===== src/rtl/alu_op_driver.sv =====
// alu_op_driver: FIFO-buffered command initiator for the 4-bit ALU pin interface; define ALU_DRV_CHECK_EN for golden-model result checking
module alu_op_driver #(
  parameter int DEPTH   = 4,
  parameter int LATENCY = 2
) (
  input  logic       clk,
  input  logic       rst_n,
  input  logic       cmd_valid,
  output logic       cmd_ready,
  input  logic [3:0] cmd_a,
  input  logic [3:0] cmd_b,
  input  logic [2:0] cmd_op,
  output logic [7:0] alu_ui,
  output logic [2:0] alu_sel,
  input  logic [7:0] alu_y,
  output logic       rsp_valid,
  input  logic       rsp_ready,
  output logic [7:0] rsp_data,
  output logic       rsp_mismatch,
  output logic [7:0] ops_done,
  output logic [7:0] err_count
);
  localparam int AW = $clog2(DEPTH);
  typedef enum logic [1:0] {IDLE, WAIT, RESP} state_t;
  state_t state, state_nx;
  logic [10:0] mem [DEPTH];
  logic [AW-1:0] wr_ptr, rd_ptr;
  logic [AW:0] count;
  logic [3:0] cnt;
  logic [10:0] head;
  logic push, pop, sample;
  assign cmd_ready = count != (AW+1)'(DEPTH);
  assign push = cmd_valid & cmd_ready;
  assign pop = (state == IDLE) & (count != '0);
  assign sample = (state == WAIT) & (cnt == '0);
  assign head = mem[rd_ptr];
  // command storage: {op, b, a}
  always_ff @(posedge clk) begin
    if (push) mem[wr_ptr] <= {cmd_op, cmd_b, cmd_a};
  end
  // FIFO pointers and occupancy
  always_ff @(posedge clk or negedge rst_n) begin
    if (!rst_n) begin
      wr_ptr <= '0;
      rd_ptr <= '0;
      count  <= '0;
    end else begin
      wr_ptr <= push ? wr_ptr + 1'b1 : wr_ptr;
      rd_ptr <= pop ? rd_ptr + 1'b1 : rd_ptr;
      count  <= count + {{AW{1'b0}}, push} - {{AW{1'b0}}, pop};
    end
  end
  // state register
  always_ff @(posedge clk or negedge rst_n) begin
    if (!rst_n) state <= IDLE;
    else state <= state_nx;
  end
  // next-state: issue, wait out the ALU latency, hold response until accepted
  always_comb begin
    state_nx = state;
    unique case (state)
      IDLE:    state_nx = pop ? WAIT : IDLE;
      WAIT:    state_nx = sample ? RESP : WAIT;
      RESP:    state_nx = rsp_ready ? IDLE : RESP;
      default: state_nx = IDLE;
    endcase
  end
  // ALU pin drive, latency counter, response capture and completion count
  always_ff @(posedge clk or negedge rst_n) begin
    if (!rst_n) begin
      alu_ui    <= '0;
      alu_sel   <= '0;
      cnt       <= '0;
      rsp_valid <= 1'b0;
      rsp_data  <= '0;
      ops_done  <= '0;
    end else begin
      if (pop) begin
        alu_ui  <= head[7:0];
        alu_sel <= head[10:8];
        cnt     <= 4'(LATENCY - 1);
      end
      if (state == WAIT && cnt != '0) cnt <= cnt - 1'b1;
      if (sample) begin
        rsp_data  <= alu_y;
        rsp_valid <= 1'b1;
      end
      if (state == RESP && rsp_ready) begin
        rsp_valid <= 1'b0;
        ops_done  <= ops_done + 1'b1;
      end
    end
  end
`ifdef ALU_DRV_CHECK_EN
  logic [7:0] expect_y;
  function automatic logic [7:0] golden(input logic [3:0] a, input logic [3:0] b, input logic [2:0] op);
    logic [7:0] a8, b8;
    a8 = {4'h0, a};
    b8 = {4'h0, b};
    unique case (op)
      3'd0:    golden = a8 + b8;
      3'd1:    golden = a8 - b8;
      3'd2:    golden = a8 & b8;
      3'd3:    golden = a8 | b8;
      3'd4:    golden = a8 ^ b8;
      3'd5:    golden = {4'hF, ~a};
      3'd6:    golden = a8 >> 1;
      default: golden = a8 << 1;
    endcase
  endfunction
  // expected result latched at issue, compared at the sampling edge
  always_ff @(posedge clk or negedge rst_n) begin
    if (!rst_n) begin
      expect_y     <= '0;
      rsp_mismatch <= 1'b0;
      err_count    <= '0;
    end else begin
      if (pop) expect_y <= golden(head[3:0], head[7:4], head[10:8]);
      if (sample) begin
        rsp_mismatch <= alu_y != expect_y;
        if (alu_y != expect_y && err_count != 8'hFF) err_count <= err_count + 1'b1;
      end
    end
  end
`else
  assign rsp_mismatch = 1'b0;
  assign err_count = '0;
`endif
endmodule


===== config.mk =====
export PLATFORM = ihp-sg13g2
export DESIGN_NAME = alu_op_driver
export DESIGN_NICKNAME = d
export VERILOG_FILES = /design/src/rtl/alu_op_driver.sv
export SDC_FILE = /design/constraint.sdc
export NUM_CORES = 1
export LEC_CHECK = 0
export ABC_CLOCK_PERIOD_IN_PS = 1200
export BUFFER_PORTS_ARGS = -buffer_cell sg13g2_buf_2
export CAP_MARGIN = 25
export CORE_AREA = 18 18 131 134
export CTS_CLUSTER_DIAMETER = 200
export DETAILED_ROUTE_END_ITERATION = 8
export DIE_AREA = 0 0 149 152
export PLACE_DENSITY = 0.78
export SLEW_MARGIN = 5
export SYNTH_ARGS = -nofsm -noshare
export SYNTH_HDL_FRONTEND = slang
export SYNTH_SLANG_ARGS = --single-unit

===== constraint.sdc =====
create_clock -name clk -period 1.2 [get_ports clk]
set_input_delay 0.06 -clock clk [delete_from_list [all_inputs] [get_ports clk]]
set_output_delay 0.06 -clock clk [all_outputs]
set_load 0.01 [all_outputs]

---- Word level (Yosys, flattened, before mapping) ----
Memories as Yosys holds them, arrays and structs flattened. A register that Yosys moved wholly into a read port is not among the register bits.
Cells that the tools add are included.
storage, ports and cells
  register bits after elaboration ......... 30
  latch bits .............................. 0
  RAM bits ................................ 44
  memory bits (read-only) ................. 0
  input port bits ......................... 23
  output and inout bits ................... 38
  word-level logic and storage cells ...... 40
  memories ................................ 1
memory list
  memory  depth  bits a word  rd ports  clocked after memory_dff  write ports  RTL line  text
  mem     4      11           1         1                         1            26        logic [10:0] mem [DEPTH];
cells by class
  add/subtract/negate cells ............... 6
  $mul .................................... 0
  div/mod/pow operators ................... 0
  $lt $le $gt $ge ......................... 0
  eq/ne operators ......................... 3
  shifts and indexed selects .............. 0
  muxes and demuxes ....................... 10
  bitwise logic cells ..................... 3
  reduce and logical (&&, ||, !) cells .... 9
operators with widths
  operator                                          number
  adder 8 x 1 -> 8 bit, second input constant       1
  two-way mux 4 bit                                 2
  one-hot mux 2 bit (3 select lines)                1
  two-way mux 1 bit                                 5
  adder 2 x 1 -> 2 bit, second input constant       2
  zero test 4 bit                                   1
  two-way mux 2 bit                                 2
  nonzero test 2 bit                                2
  nonzero test 4 bit                                1
  subtractor 4 x 1 -> 4 bit, second input constant  1
  adder 3 x 1 -> 3 bit                              1
  AND 1 bit                                         3
  inequality test 3 bit, second input constant      1
  nonzero test 3 bit                                1
  subtractor 3 x 1 -> 3 bit                         1
  == test 2 x 1 -> 1 bit, second input constant     1
  == test 2 bit, second input constant              1
  logical AND 1 bit                                 2
  zero test 2 bit                                   1
  zero test 1 bit                                   1

---- Logic depth before layout (Yosys ltp) ----
Gate-level depths: netlist of run 1.
  word-level depth ........................ 4
  gate-level depth with buffers ........... 6
  mapped depth without buffers ............ 4

---- Worst setup path before layout of run 1 ----
Ideal clock, no wire load.
  kind .................................... reg-to-reg
  start point ............................. reg count[0]
  end point ............................... mem mem[3][0]
  library setup time ...................... 0.122 ns
  arrival ................................. 0.917 ns
  required time ........................... 1.078 ns
  path slack .............................. 0.161 ns
  stages on the path, launching flop included .. 7
  clock period less this slack ............ 1.039 ns
  cells stage by stage .................... dfrbpq_1 or2_1 or2_1 buf_8 and4_2 buf_8 mux2_1
on the way
  cells in the longest elaborated chain, start to end .. 4
RTL lines
  what                                     RTL line  text
  start: declaration                       28        logic [AW:0] count;
  start signal: assignment                 50        count <= count + {{AW{1'b0}}, push} - {{AW{1'b0}}, pop};
  inequality test 3 bit                    32        assign cmd_ready = count != (AW+1)'(DEPTH);
  named net cmd_ready                      9         output logic cmd_ready,
  AND 1 bit                                33        assign push = cmd_valid & cmd_ready;
  two-way mux 1 bit                        39        if (push) mem[wr_ptr] <= {cmd_op, cmd_b, cmd_a};
  two-way mux 1 bit (implied by the code)  39
  end: declaration                         26
The timed path passes the listed nets, and every way through them passes these cells.

---- Worst setup path in the final report of run 1 ----
  start point ............................. reg count[1]
  end point ............................... out cmd_ready
on the way
  cells in the longest elaborated chain, start to end .. 1
RTL lines
  what                   RTL line
  inequality test 3 bit  32
  end: declaration       9
Every way passes these cells.

==> metrics.md, run 1 <==
| Metric | Value |
|---|---|
| Status | complete, but fails checks |
| Failing checks | max-fanout violations |
| IO buf count | 51 |
| Pins Over Slew Limit | 0 |
| Wl on Metal2 | 6140 um |
| Worst path top cell family by delay | simple AND/OR/NAND/NOR gates |
| Die X | 149 um |
| Die Ht | 152 um |
| Final clock skew | 2.80 ps |
| Floorplan row count | 30 |
| Worst slew margin | 85.5% |
| Simple-Gate Fraction of Synth Area | 6.39% |
| First-pass GRT wire length | 17,700 um |
| Well Taps | 0 |
| Metal4 WL | 113 um |
| Crit path time final | 1070 ps |
| Worst Path Max Fanout | 5 |
| P_leak | 335 nW |
| Mapped Cells | 260 |
| # IOs | 61 |
| Synth Cell Area | 0.00679 mm^2 |
| Vias in the first global route | 2,540 |
| Critical path arrival | 1010 ps |
| Post-CTS setup buffer count | 0 |
| WL Metal3 | 4660 um |
| CTS HTree Levels | 4 |
| Required time of the critical path | 1140 ps |
| CTS buffer count | 17 |
| Clock slew seen by the registers of the worst setup and hold paths | 30 ps |
| Worst path slowest cell | dfrbpq_1 |
| GRT Residual Overflow | 0 |
| Sequential share of the synthesized area | 61.3% |
| Yosys reg bits | 85 |
| Die area | 0.0226 mm^2 |
| Vias | 2,297 |
| Syn_area_per_cell | 26.1 um^2 |
| DRC Markers | 0 |
| CTS tree | done |
| Period utilization | 89.5% |
| Fin util | 66.2% |
| Clock sink count | 85 |
| Post-route setup TNS | 0 ps |
| Final nets | 431 |
| Xor-xnor portion of the synthesized cell area | 2.78% |
| Initial detailed-routing violation count | 105 |
| Max cap viols | 0 |
| PwrDens | 1310 mW/mm^2 |
| Max-fanout violation count | 1 |
| Final Hold Vio Count | 0 |
| Compound-Gate Fraction of Synth Area | 1.82% |
| Worst skew pair latency | 340 ps |
| Flop2flop setup slack | 130 ps |
| Mux share of post-synthesis cell area | 23.3% |
| F_max | 0.931 GHz |
| Cell seen most often among critical-path stages | or2_1 |
| Distinct cells, synth | 32 |
| Final instance count without filler cells | 417 |
| Total power | 11.0 mW |
| Core area | 0.0127 mm^2 |
| Startpoint Class | register |
| Pin count of the biggest net entering global routing | 17 |
| Wirelength per Cell | 26.2 um |
| CTS max path bufs | 2 |
| Peak supply drop | 0.0111 V |
| Setup violators final | 0 |
| Combinational family with the most area after synthesis | multiplexers |
| Reg area | 0.00416 mm^2 |
| Clk root buf | buf_4 |
| Routed Antenna Nets | 0 |
| Unrepaired setup endpoints after global routing | no |
| Hold/Removal Path Class | primary input to register |
| Critical path type | register to output port |
| Worst-path cell chain | or2_1 -> or2_1 -> buf_1 -> buf_2 |
| DRT Pass-1 Iters | 4 |
| Vias per inst | 5.51 |
| Total GRT Usage | 7.08% |
| Total wire length | 10,900 um |
| Initial antenna violation count | 0 |
| N_diodes | 0 |
| Worst Setup End Kind | output port |
| Hpwl dp | 8080 um |
| Ratio of cells with drive above 1 in the final layout | 20.9% |
| Crit path buf inv count | 2 |
| Top_reg_cell synth | dfrbpq_1 |
| Cell count after placement | 368 |
| Filler cells | 578 |
| Initial Util | 53.3% |
| Worst-margin pin slew | 363 ps |
| Footprint of the multi-input gates | 0.00233 mm^2 |
| Ys Warns | 1 |
| Gp weighted congestion | 0.481 |
| CP max stage delay | 180 ps |
| Layout area overhead | 24.1% |
routing by layer:
metal,vias up,global-route usage (%),part of all wire (%)
Metal1,1237,-,-
Metal2,1033,18.0,56
Metal3,27,11.0,43
Metal4,0,0,1.0
Metal5,-,0,0
metrics by stage:
step	setup slack, ps	cell area (um^2)	hold slack [ps]
2_1_floorplan	161	7160	141
3_3_place_gp	152	7630	211
3_5_place_dp	132	7630	233
5_1_grt	33.8	8430	95.4
4_1_cts	109	8430	81.2
6_report	126	8430	96.1
synth_stat cells, drive strengths merged (3+ instances only):
library cell | instances | share of area, %
nor3 | 4 | 0.64
nor2 | 6 | 0.69
nand3 | 8 | 1.1
nor2b | 3 | 0.45
mux4 | 11 | 6.2
xnor2 | 10 | 2.1
nand2 | 11 | 1.2
mux2 | 64 | 17
inv | 5 | 0.48
dfrbpq | 85 | 61
buf | 20 | 3.7
o21ai | 9 | 1.2
nand2b | 7 | 0.94
xor2 | 3 | 0.64
final timing paths:
kind,from,endpoint,depth (start not counted)
setup / recovery,count[1],cmd_ready,4
hold / removal,cmd_valid,wr_ptr[0],4
setup reg to reg,count[1],mem[1][10],5
hold reg to reg,rsp_valid,rsp_valid,2
max in group asynchronous,rst_n,alu_ui[7],4
min in group asynchronous,rst_n,count[1],2
tightest hold or removal path: cells and delay by family:
kind                      cells  cell delay [ps]
buffers and inverters         2              210
xor gates and xnor gates      1               60
and+or+nand+nor               1               70
cells by family after synthesis:
group	count (synthesis)
other	2
xor gates and xnor gates	13
and+or+nand+nor	47
AOI/OAI and AO/OA	13
DFF	85
buffers and inverters	25
muxes	75
sequential cells by signal, indices dropped and copies added, names as in the netlist:
| name | count |
|---|---|
| count | 3 |
| cnt | 4 |
| alu_ui | 8 |
| ops_done | 8 |
| state | 2 |
| rd_ptr | 2 |
| mem | 44 |
| rsp_valid | 1 |
| rsp_data | 8 |
| alu_sel | 3 |
| wr_ptr | 2 |
timing repair:
item | CTS | global route
hold buffers | 21 | 0
resized for setup | 0 | 0
endpoints found under the hold margin | 56 | 0
report_power, final:
| group | switching (mW) | total, mW | internal (mW) |
|---|---|---|---|
| clock | 0.721 | 1.75 | 1.03 |
| combinational | 1.08 | 3.02 | 1.93 |
| sequential | 0.573 | 6.25 | 5.68 |
| total | 2.38 | 11.0 | 8.64 |
final cells by class:
class / count / area share [%]
sequential: 85 / 49.4
inverter: 5 / 0.388
tie: 53 / 4.57
clock inverter: 11 / 0.711
clock buffer: 17 / 4.65
multi-input combinational: 148 / 27.6
timing repair buffer: 98 / 12.6
placed cells by master (no fill, tap or decap), types with 7 or more instances in the layout:
cell type	netlist	layout
dfrbpq_1	85	85
tiehi	1	44
nand3_1	8	8
nand2b_1	7	7
dlygate4sd3_1	0	21
buf_8	6	19
tielo	1	9
o21ai_1	9	9
mux4_1	11	11
buf_1	10	15
xnor2_1	10	10
buf_2	4	58
nand2_1	11	11
mux2_1	62	62
inv_1	4	15
No activity file was read; power rests on OpenSTA's default activity.
==> inputs of run 2 (changes only) <==
==> constraint.sdc (replaced) <==
create_clock -name clk -period 1.2 [get_ports clk]
set_input_delay 0.06 -clock clk [delete_from_list [all_inputs] [get_ports clk]]
set_output_delay 0.06 -clock clk [all_outputs]
set_load 0.1 [all_outputs]
==> run 2 against run 1 <==
Compared with the run above: the run still ends with max-fanout violations unresolved; first-iteration DRC count is the same; total power grew 12%; count of clock-buffer cells in the layout is the same; sequential cell count is the same; die area is the same; combinational power grew 45%; hold slack gained 5.3 ps; wire length grew 0.27%; sequential share of layout area shrank 0.096 points; largest power group unchanged; highest routed layer unchanged.
==> metrics.md, run 2 (same netlist as run 1, synthesis figures left out) <==
| Metric | Value |
|---|---|
| Status | complete, but fails checks |
| Failing checks | max-fanout violations |
| Reg2reg path depth | 5 (unchanged) |
| Peak supply drop | 0.0137 V (+23%) |
| Reg2reg end | mem[1][10] |
| Critical path arrival | 1020 ps (about the same) |
| Unrepaired setup endpoints after global routing | no |
| Fin util | 66.3% (+0.13 points) |
| Die area | 0.0226 mm^2 (unchanged) |
| Final Cell Area | 0.00844 mm^2 (+0.19%) |
| Setup violators final | 0 (unchanged) |
| Crit path time final | 1080 ps (+9.12 ps) |
| Clock sink count | 85 (unchanged) |
| Gp weighted congestion | 0.481 (unchanged) |
| Total GRT Usage | 7.08% (unchanged) |
| Max reg flops | 44 (unchanged) |
| Vias per inst | 5.51 (about the same) |
| Final clock skew | 2.80 ps (-0.0000900 ps) |
| Worst slew margin | 85.5% (about the same) |
| Pin count of the biggest net entering global routing | 17 (unchanged) |
| CTS buffer count | 17 (unchanged) |
| Clk root buf | buf_4 |
| Clock slew seen by the registers of the worst setup and hold paths | 30 ps (about the same) |
| Hpwl dp | 8080 um (unchanged) |
| DRC Markers | 0 (unchanged) |
| Worst-path cell chain | or2_1 -> or2_1 -> buf_2 -> buf_8 |
| Initial detailed-routing violation count | 105 (unchanged) |
| Vias in the first global route | 2,540 (unchanged) |
| Floorplan row count | 30 (unchanged) |
| Crit path launch | count[1] |
| Commonest non-fill, non-tap cells in the layout | dfrbpq_1, mux2_1, buf_2 |
| Pins Over Slew Limit | 0 (unchanged) |
| Layout area overhead | 24.3% |
| Critical path type | register to output port |
| Worst Setup End Kind | output port |
| Wl on Metal2 | 6160 um (+0.21%) |
| IO buf count | 51 (unchanged) |
| Pre-CTS setup slack | 132 ps (unchanged) |
| Post-route setup TNS | 0 ps (unchanged) |
| Well Taps | 0 (unchanged) |
| Largest Register | mem |
| Final nets | 431 (unchanged) |
| Max cap viols | 0 (unchanged) |
| Initial Util | 53.3% (unchanged) |
| Metal4 WL | 108 um (-4.4%) |
| Initial antenna violation count | 0 (unchanged) |
| Worst setup endpoint | cmd_ready |
| Total power | 12.4 mW (+12%) |
| First-pass GRT wire length | 17,700 um (unchanged) |
| Cell seen most often among critical-path stages | or2_1 |
| CP max stage delay | 180 ps (about the same) |
| GRT Residual Overflow | 0 (unchanged) |
| Worst Path Max Fanout | 5 (unchanged) |
| P_leak | 334 nW (-0.33%) |
| Startpoint Class | register |
| Hold/Removal Path Class | primary input to register |
| N_diodes | 0 (unchanged) |
| Die X | 149 um (unchanged) |
| Final instance count without filler cells | 417 (unchanged) |
| Core area | 0.0127 mm^2 (unchanged) |
| PwrDens | 1470 mW/mm^2 (+12%) |
| Final Hold Vio Count | 0 (unchanged) |
| Max-fanout violation count | 1 (unchanged) |
| CTS tree | done |
| WL Metal3 | 4680 um (+0.43%) |
| Post-CTS setup buffer count | 0 (unchanged) |
| Flop2flop setup slack | 120 ps (about the same) |
| Total wire length | 10,900 um (+0.27%) |
| Worst-margin pin slew | 364 ps (+1.45 ps) |
| Crit Reg-Reg Startpoint | count[1] |
| Commonest non-fill, non-tap cell in the layout | dfrbpq_1 |
| CTS HTree Levels | 4 (unchanged) |
| Worst path slowest cell | dfrbpq_1 |
| CTS max path bufs | 2 (unchanged) |
| Routed Antenna Nets | 0 (unchanged) |
| Worst skew pair latency | 340 ps (about the same) |
| Hold WS | 101 ps (+5.31 ps) |
| Wirelength per Cell | 26.2 um (+0.27%) |
| Required time of the critical path | 1140 ps (about the same) |
| F_max | 0.923 GHz (-0.84%) |
| DRT Pass-1 Iters | 4 (unchanged) |
| Period utilization | 90.2% (+0.76 points) |
| Cell count after placement | 368 (unchanged) |
| Vias | 2,296 (-0.044%) |
| Setup WS post-layout | 117 ps (-9.12 ps) |
| Ratio of cells with drive above 1 in the final layout | 21.1% (+0.24 points) |
| Die Ht | 152 um (unchanged) |
| Dpl cell area | 0.00763 mm^2 (unchanged) |
| # IOs | 61 (unchanged) |
## run 2: worst min-delay path by stage
stage                   start        end  slack (ps)  depth (start not counted)
global placement    rsp_ready   state[1]         210                          2
CTS                 cmd_valid  wr_ptr[0]          80                          4
global route        cmd_valid  wr_ptr[1]         100                          4
finish              cmd_valid  wr_ptr[1]         100                          4
detailed placement  rsp_ready   state[1]         230                          2
floorplan           rsp_ready   state[1]         140                          1
## run 2: critical path: cells and delay by family (launching register included)
family | cells | cell delay [ps]
buf+inv | 2 | 250
flops | 1 | 180
simple gates | 2 | 250
## run 2: layer usage
metal	GRT usage, %	vias up	part of all wire, %
Metal4	0	0	0.99
Metal5	0	-	0
Metal1	-	1237	-
Metal2	18.0	1036	56
Metal3	11.0	23	43
## run 2: where the power goes
group          internal (mW)  switching [mW]
Clock                   1.03           0.721
Combinational           1.96            2.41
Sequential              5.68           0.576
Total                   8.66            3.71
## run 2: cell type report
cell class | instances | area, um^2
Clock buffer | 17 | 392
Clock inverter | 11 | 59.9
Fill cell | 580 | 4290
Inverter | 5 | 32.7
Multi-Input combinational cell | 148 | 2330
Sequential cell | 85 | 4160
Tie cell | 53 | 385
Timing Repair Buffer | 98 | 1080
## run 2: what timing repair did
item	4_1_cts	5_1_grt
setup endpoints to repair	1	1
hold buffers	21	0
gates resized for setup	1	2
hold endpoints to repair	56	0
==> inputs of run 3 (changes only) <==
--- a/config.mk
+++ b/config.mk
@@ -5,6 +5,7 @@
 export SDC_FILE = /design/constraint.sdc
 export NUM_CORES = 1
 export LEC_CHECK = 0
+export ABC_AREA = 1
 export ABC_CLOCK_PERIOD_IN_PS = 1200
 export BUFFER_PORTS_ARGS = -buffer_cell sg13g2_buf_2
 export CAP_MARGIN = 25
@@ -12,7 +13,7 @@
 export CTS_CLUSTER_DIAMETER = 200
 export DETAILED_ROUTE_END_ITERATION = 8
 export DIE_AREA = 0 0 149 152
-export PLACE_DENSITY = 0.78
+export PLACE_DENSITY = 0.79
 export SLEW_MARGIN = 5
 export SYNTH_ARGS = -nofsm -noshare
 export SYNTH_HDL_FRONTEND = slang
==> run 3 against run 2 <==
Compared with the run above: the run still ends with max-fanout violations unresolved; sequential power decreased by 2%; die area unchanged; combinational power decreased by 3%; critical path depth unchanged; final cell count increased by 32%; count of clock-buffer cells in the layout unchanged; clock skew increased by 3.9 ps; critical path type unchanged; critical endpoint unchanged.
==> metrics.md, run 3 <==
| Metric | Value |
|---|---|
| Top_reg_cell synth | dfrbpq_1 |
| Initial detailed-routing violation count | 180 (+71%) |
| Failing checks | max-fanout violations |
| Ys Warns | 1 (unchanged) |
| Startpoint Class | register |
| # IOs | 61 (unchanged) |
| GRT Residual Overflow | 0 (unchanged) |
| Commonest non-fill, non-tap cell in the layout | dfrbpq_1 |
| Ratio of cells with drive above 1 in the final layout | 16.5% (-4.6 points) |
| Sequential share of the synthesized area | 60.9% (-0.44 points) |
| Synth Cell Area | 0.00684 mm^2 (+0.72%) |
| PwrDens | 1410 mW/mm^2 (-3.9%) |
| Floorplan row count | 30 (unchanged) |
| Die Ht | 152 um (unchanged) |
| Initial antenna violation count | 0 (unchanged) |
| Core area | 0.0127 mm^2 (unchanged) |
| Clock sink count | 85 (unchanged) |
| Most frequent cell after synthesis | dfrbpq_1 |
| Final Cell Area | 0.00859 mm^2 (+1.8%) |
| Commonest non-fill, non-tap cells in the layout | dfrbpq_1, o21ai_1, nand2_1 |
| Clk root buf | buf_4 |
| Final Hold Vio Count | 0 (unchanged) |
| CTS buffer count | 17 (unchanged) |
| Hpwl dp | 9180 um (+14%) |
| P_leak | 319 nW (-4.3%) |
| Switching Share | 34.0% (+4.0 points) |
| DRT Pass-1 Iters | 4 (unchanged) |
| Final nets | 566 (+31%) |
| Net Sw Power | 4.12 mW (+11%) |
| Max-fanout violation count | 1 (unchanged) |
| CTS tree | done |
| Yosys reg bits | 85 (unchanged) |
| Routed Antenna Nets | 0 (unchanged) |
| Area share of the largest cell type after synthesis | 60.9% (-0.44 points) |
| N_diodes | 0 (unchanged) |
| Setup violators final | 0 (unchanged) |
| Critical path arrival | 1050 ps (+30 ps) |
| Clock slew seen by the registers of the worst setup and hold paths | 40 ps (about the same) |
| Reg area | 0.00417 mm^2 (+0.13%) |
| Well Taps | 0 (unchanged) |
| Worst-margin pin slew | 237 ps (-127 ps) |
| DRC Markers | 0 (unchanged) |
| Filler cells | 588 (+1.4%) |
| Hold/Removal Path Class | primary input to register |
| First-pass GRT wire length | 19,700 um (+11%) |
| Worst slew margin | 90.6% (+5.1 points) |
| Die X | 149 um (unchanged) |
| Vias in the first global route | 3,033 (+19%) |
| Syn_area_per_cell | 17.7 um^2 (-32%) |
| Post-route setup TNS | 0 ps (unchanged) |
| Leading post-synthesis cells by cell area | dfrbpq_1, o21ai_1, nand2_1, mux2_1, inv_1 |
| Pins Over Slew Limit | 0 (unchanged) |
| Int Power | 8.00 mW (-7.7%) |
| Peak supply drop | 0.0224 V (+64%) |
| Total power | 12.1 mW (-2.1%) |
| CTS HTree Levels | 4 (unchanged) |
| Yosys top cell by area | dfrbpq_1 |
| Largest Register | mem |
| Footprint of the multi-input gates | 0.00221 mm^2 (-5.1%) |
| IO buf count | 51 (unchanged) |
| Total GRT Usage | 7.75% (+0.67 points) |
| Vias | 2,933 (+28%) |
| Post-synth top cells | dfrbpq_1, o21ai_1, nand2_1 |
| Gp weighted congestion | 0.473 (-1.6%) |
| Vias per inst | 5.31 (-3.5%) |
| Max reg flops | 44 (unchanged) |
| Layout area overhead | 25.6% |
| Final clock skew | 6.71 ps (+3.91 ps) |
| Seq pwr share | 50.5% (about the same) |
| Die area | 0.0226 mm^2 (unchanged) |
| Combinational Power Share | 34.9% (-0.4 points) |
| Pin count of the biggest net entering global routing | 17 (unchanged) |
| Wirelength per Cell | 22.2 um (-15%) |
| Critical path type | register to output port |
| Dpl cell area | 0.00777 mm^2 (+1.8%) |
| Crit path time final | 1110 ps (+30.5 ps) |
| CTS max path bufs | 2 (unchanged) |
| Total wire length | 12,300 um (+12%) |
| Clk pwr share | 14.6% (+0.4 points) |
| Status | complete, but fails checks |
| Period utilization | 92.8% (+2.5 points) |
| Initial Util | 53.7% (+0.38 points) |
| Required time of the critical path | 1140 ps (about the same) |
| Distinct cells, synth | 24 (-25%) |
| Mapped Cells | 386 (+48%) |
| Worst Path Max Fanout | 4 (-1) |
| Worst Setup End Kind | output port |
| Max cap viols | 0 (unchanged) |
| Worst skew pair latency | 340 ps (about the same) |
| F_max | 0.898 GHz (-2.7%) |
## run 3: changes by cell type after synthesis, moves of 6 or more
cell / delta
buf_8: -6
buf_1: +6
buf_2: +6
o21ai_1: +72
inv_1: +32
nor2_1: +14
mux2_1: -43
nand2b_1: -6
mux4_1: -11
nand2_1: +53
a21oi_1: +16
## run 3: worst max-delay path, cell delays in order, from the launching register on
cell      delay [ps]
dfrbpq_1         210
nor2_1           110
buf_1            130
nand2_2           70
buf_2            200
## run 3: worst paths after layout
check                            start     endpoint  slack (ps)  depth (start not counted)
min                          rsp_ready     state[1]         260                          3
min in group asynchronous        rst_n       cnt[3]         330                          2
max in group asynchronous        rst_n  rsp_data[4]         500                          4
min reg2reg                ops_done[1]  ops_done[1]         290                          1
max                           count[0]    cmd_ready          90                          4
max reg2reg                   count[0]    mem[2][3]         110                          7
## run 3: metal layers
layer / track usage (%) / up-vias / wire [um]
Metal3: 12.0 / 65 / 5240
Metal5: 0 / - / 0
Metal2: 19.7 / 1279 / 6610
Metal1: - / 1589 / -
Metal4: 0.0595 / 0 / 425
## run 3: timing repair
action                                  4_1_cts  5_1_grt
endpoints found under the setup margin        0       26
endpoints found under the hold margin        58        0
setup buffers                                 0        1
hold buffers                                 22        0
resized for setup                             0        3
## run 3: metrics by stage
step | hold WS [ps] | setup WS [ps] | instances | util, %
after floorplan | 141 | -5.02 | 437 | -
after global placement | 212 | 109 | 501 | 61.0
after detailed placement | 232 | 17.5 | 501 | 61.0
after CTS | 241 | 19.7 | 551 | 67.3
after global routing | 242 | -4.33 | 552 | 67.5
final | 260 | 86.5 | 552 | 67.5
## run 3: logic make-up (layout without fill, tap and decap cells)
kind of cell / count (synthesis) / after routing / synth area share [%]
simple gates: 102 / 102 / 11.5
compound gates: 100 / 100 / 13.3
flops: 85 / 85 / 60.9
buf+inv: 67 / 182 / 6.79
mux: 19 / 19 / 5.04
xor+xnor: 11 / 11 / 2.33
other cells: 2 / 53 / 0.212
## run 3: power by group through the flow
stage                     clock network (mW)  logic [mW]  registers, mW
final                                   1.77        4.23           6.11
after global routing                    1.93        4.61           6.21
after CTS                               1.81        4.22           6.12
after detailed placement                   0        4.16           6.15
after global placement                     0        4.03           6.11
after floorplan                            0        1.98           7.24
## run 3: layout make-up
type | instances | share of cell area [%]
repair buffers | 116 | 13.6
clock inverters | 11 | 0.697
clock buffers | 17 | 4.56
inverters | 38 | 2.49
multi-input cells | 232 | 25.7
tie cells | 53 | 4.48
flip-flops and latches | 85 | 48.5
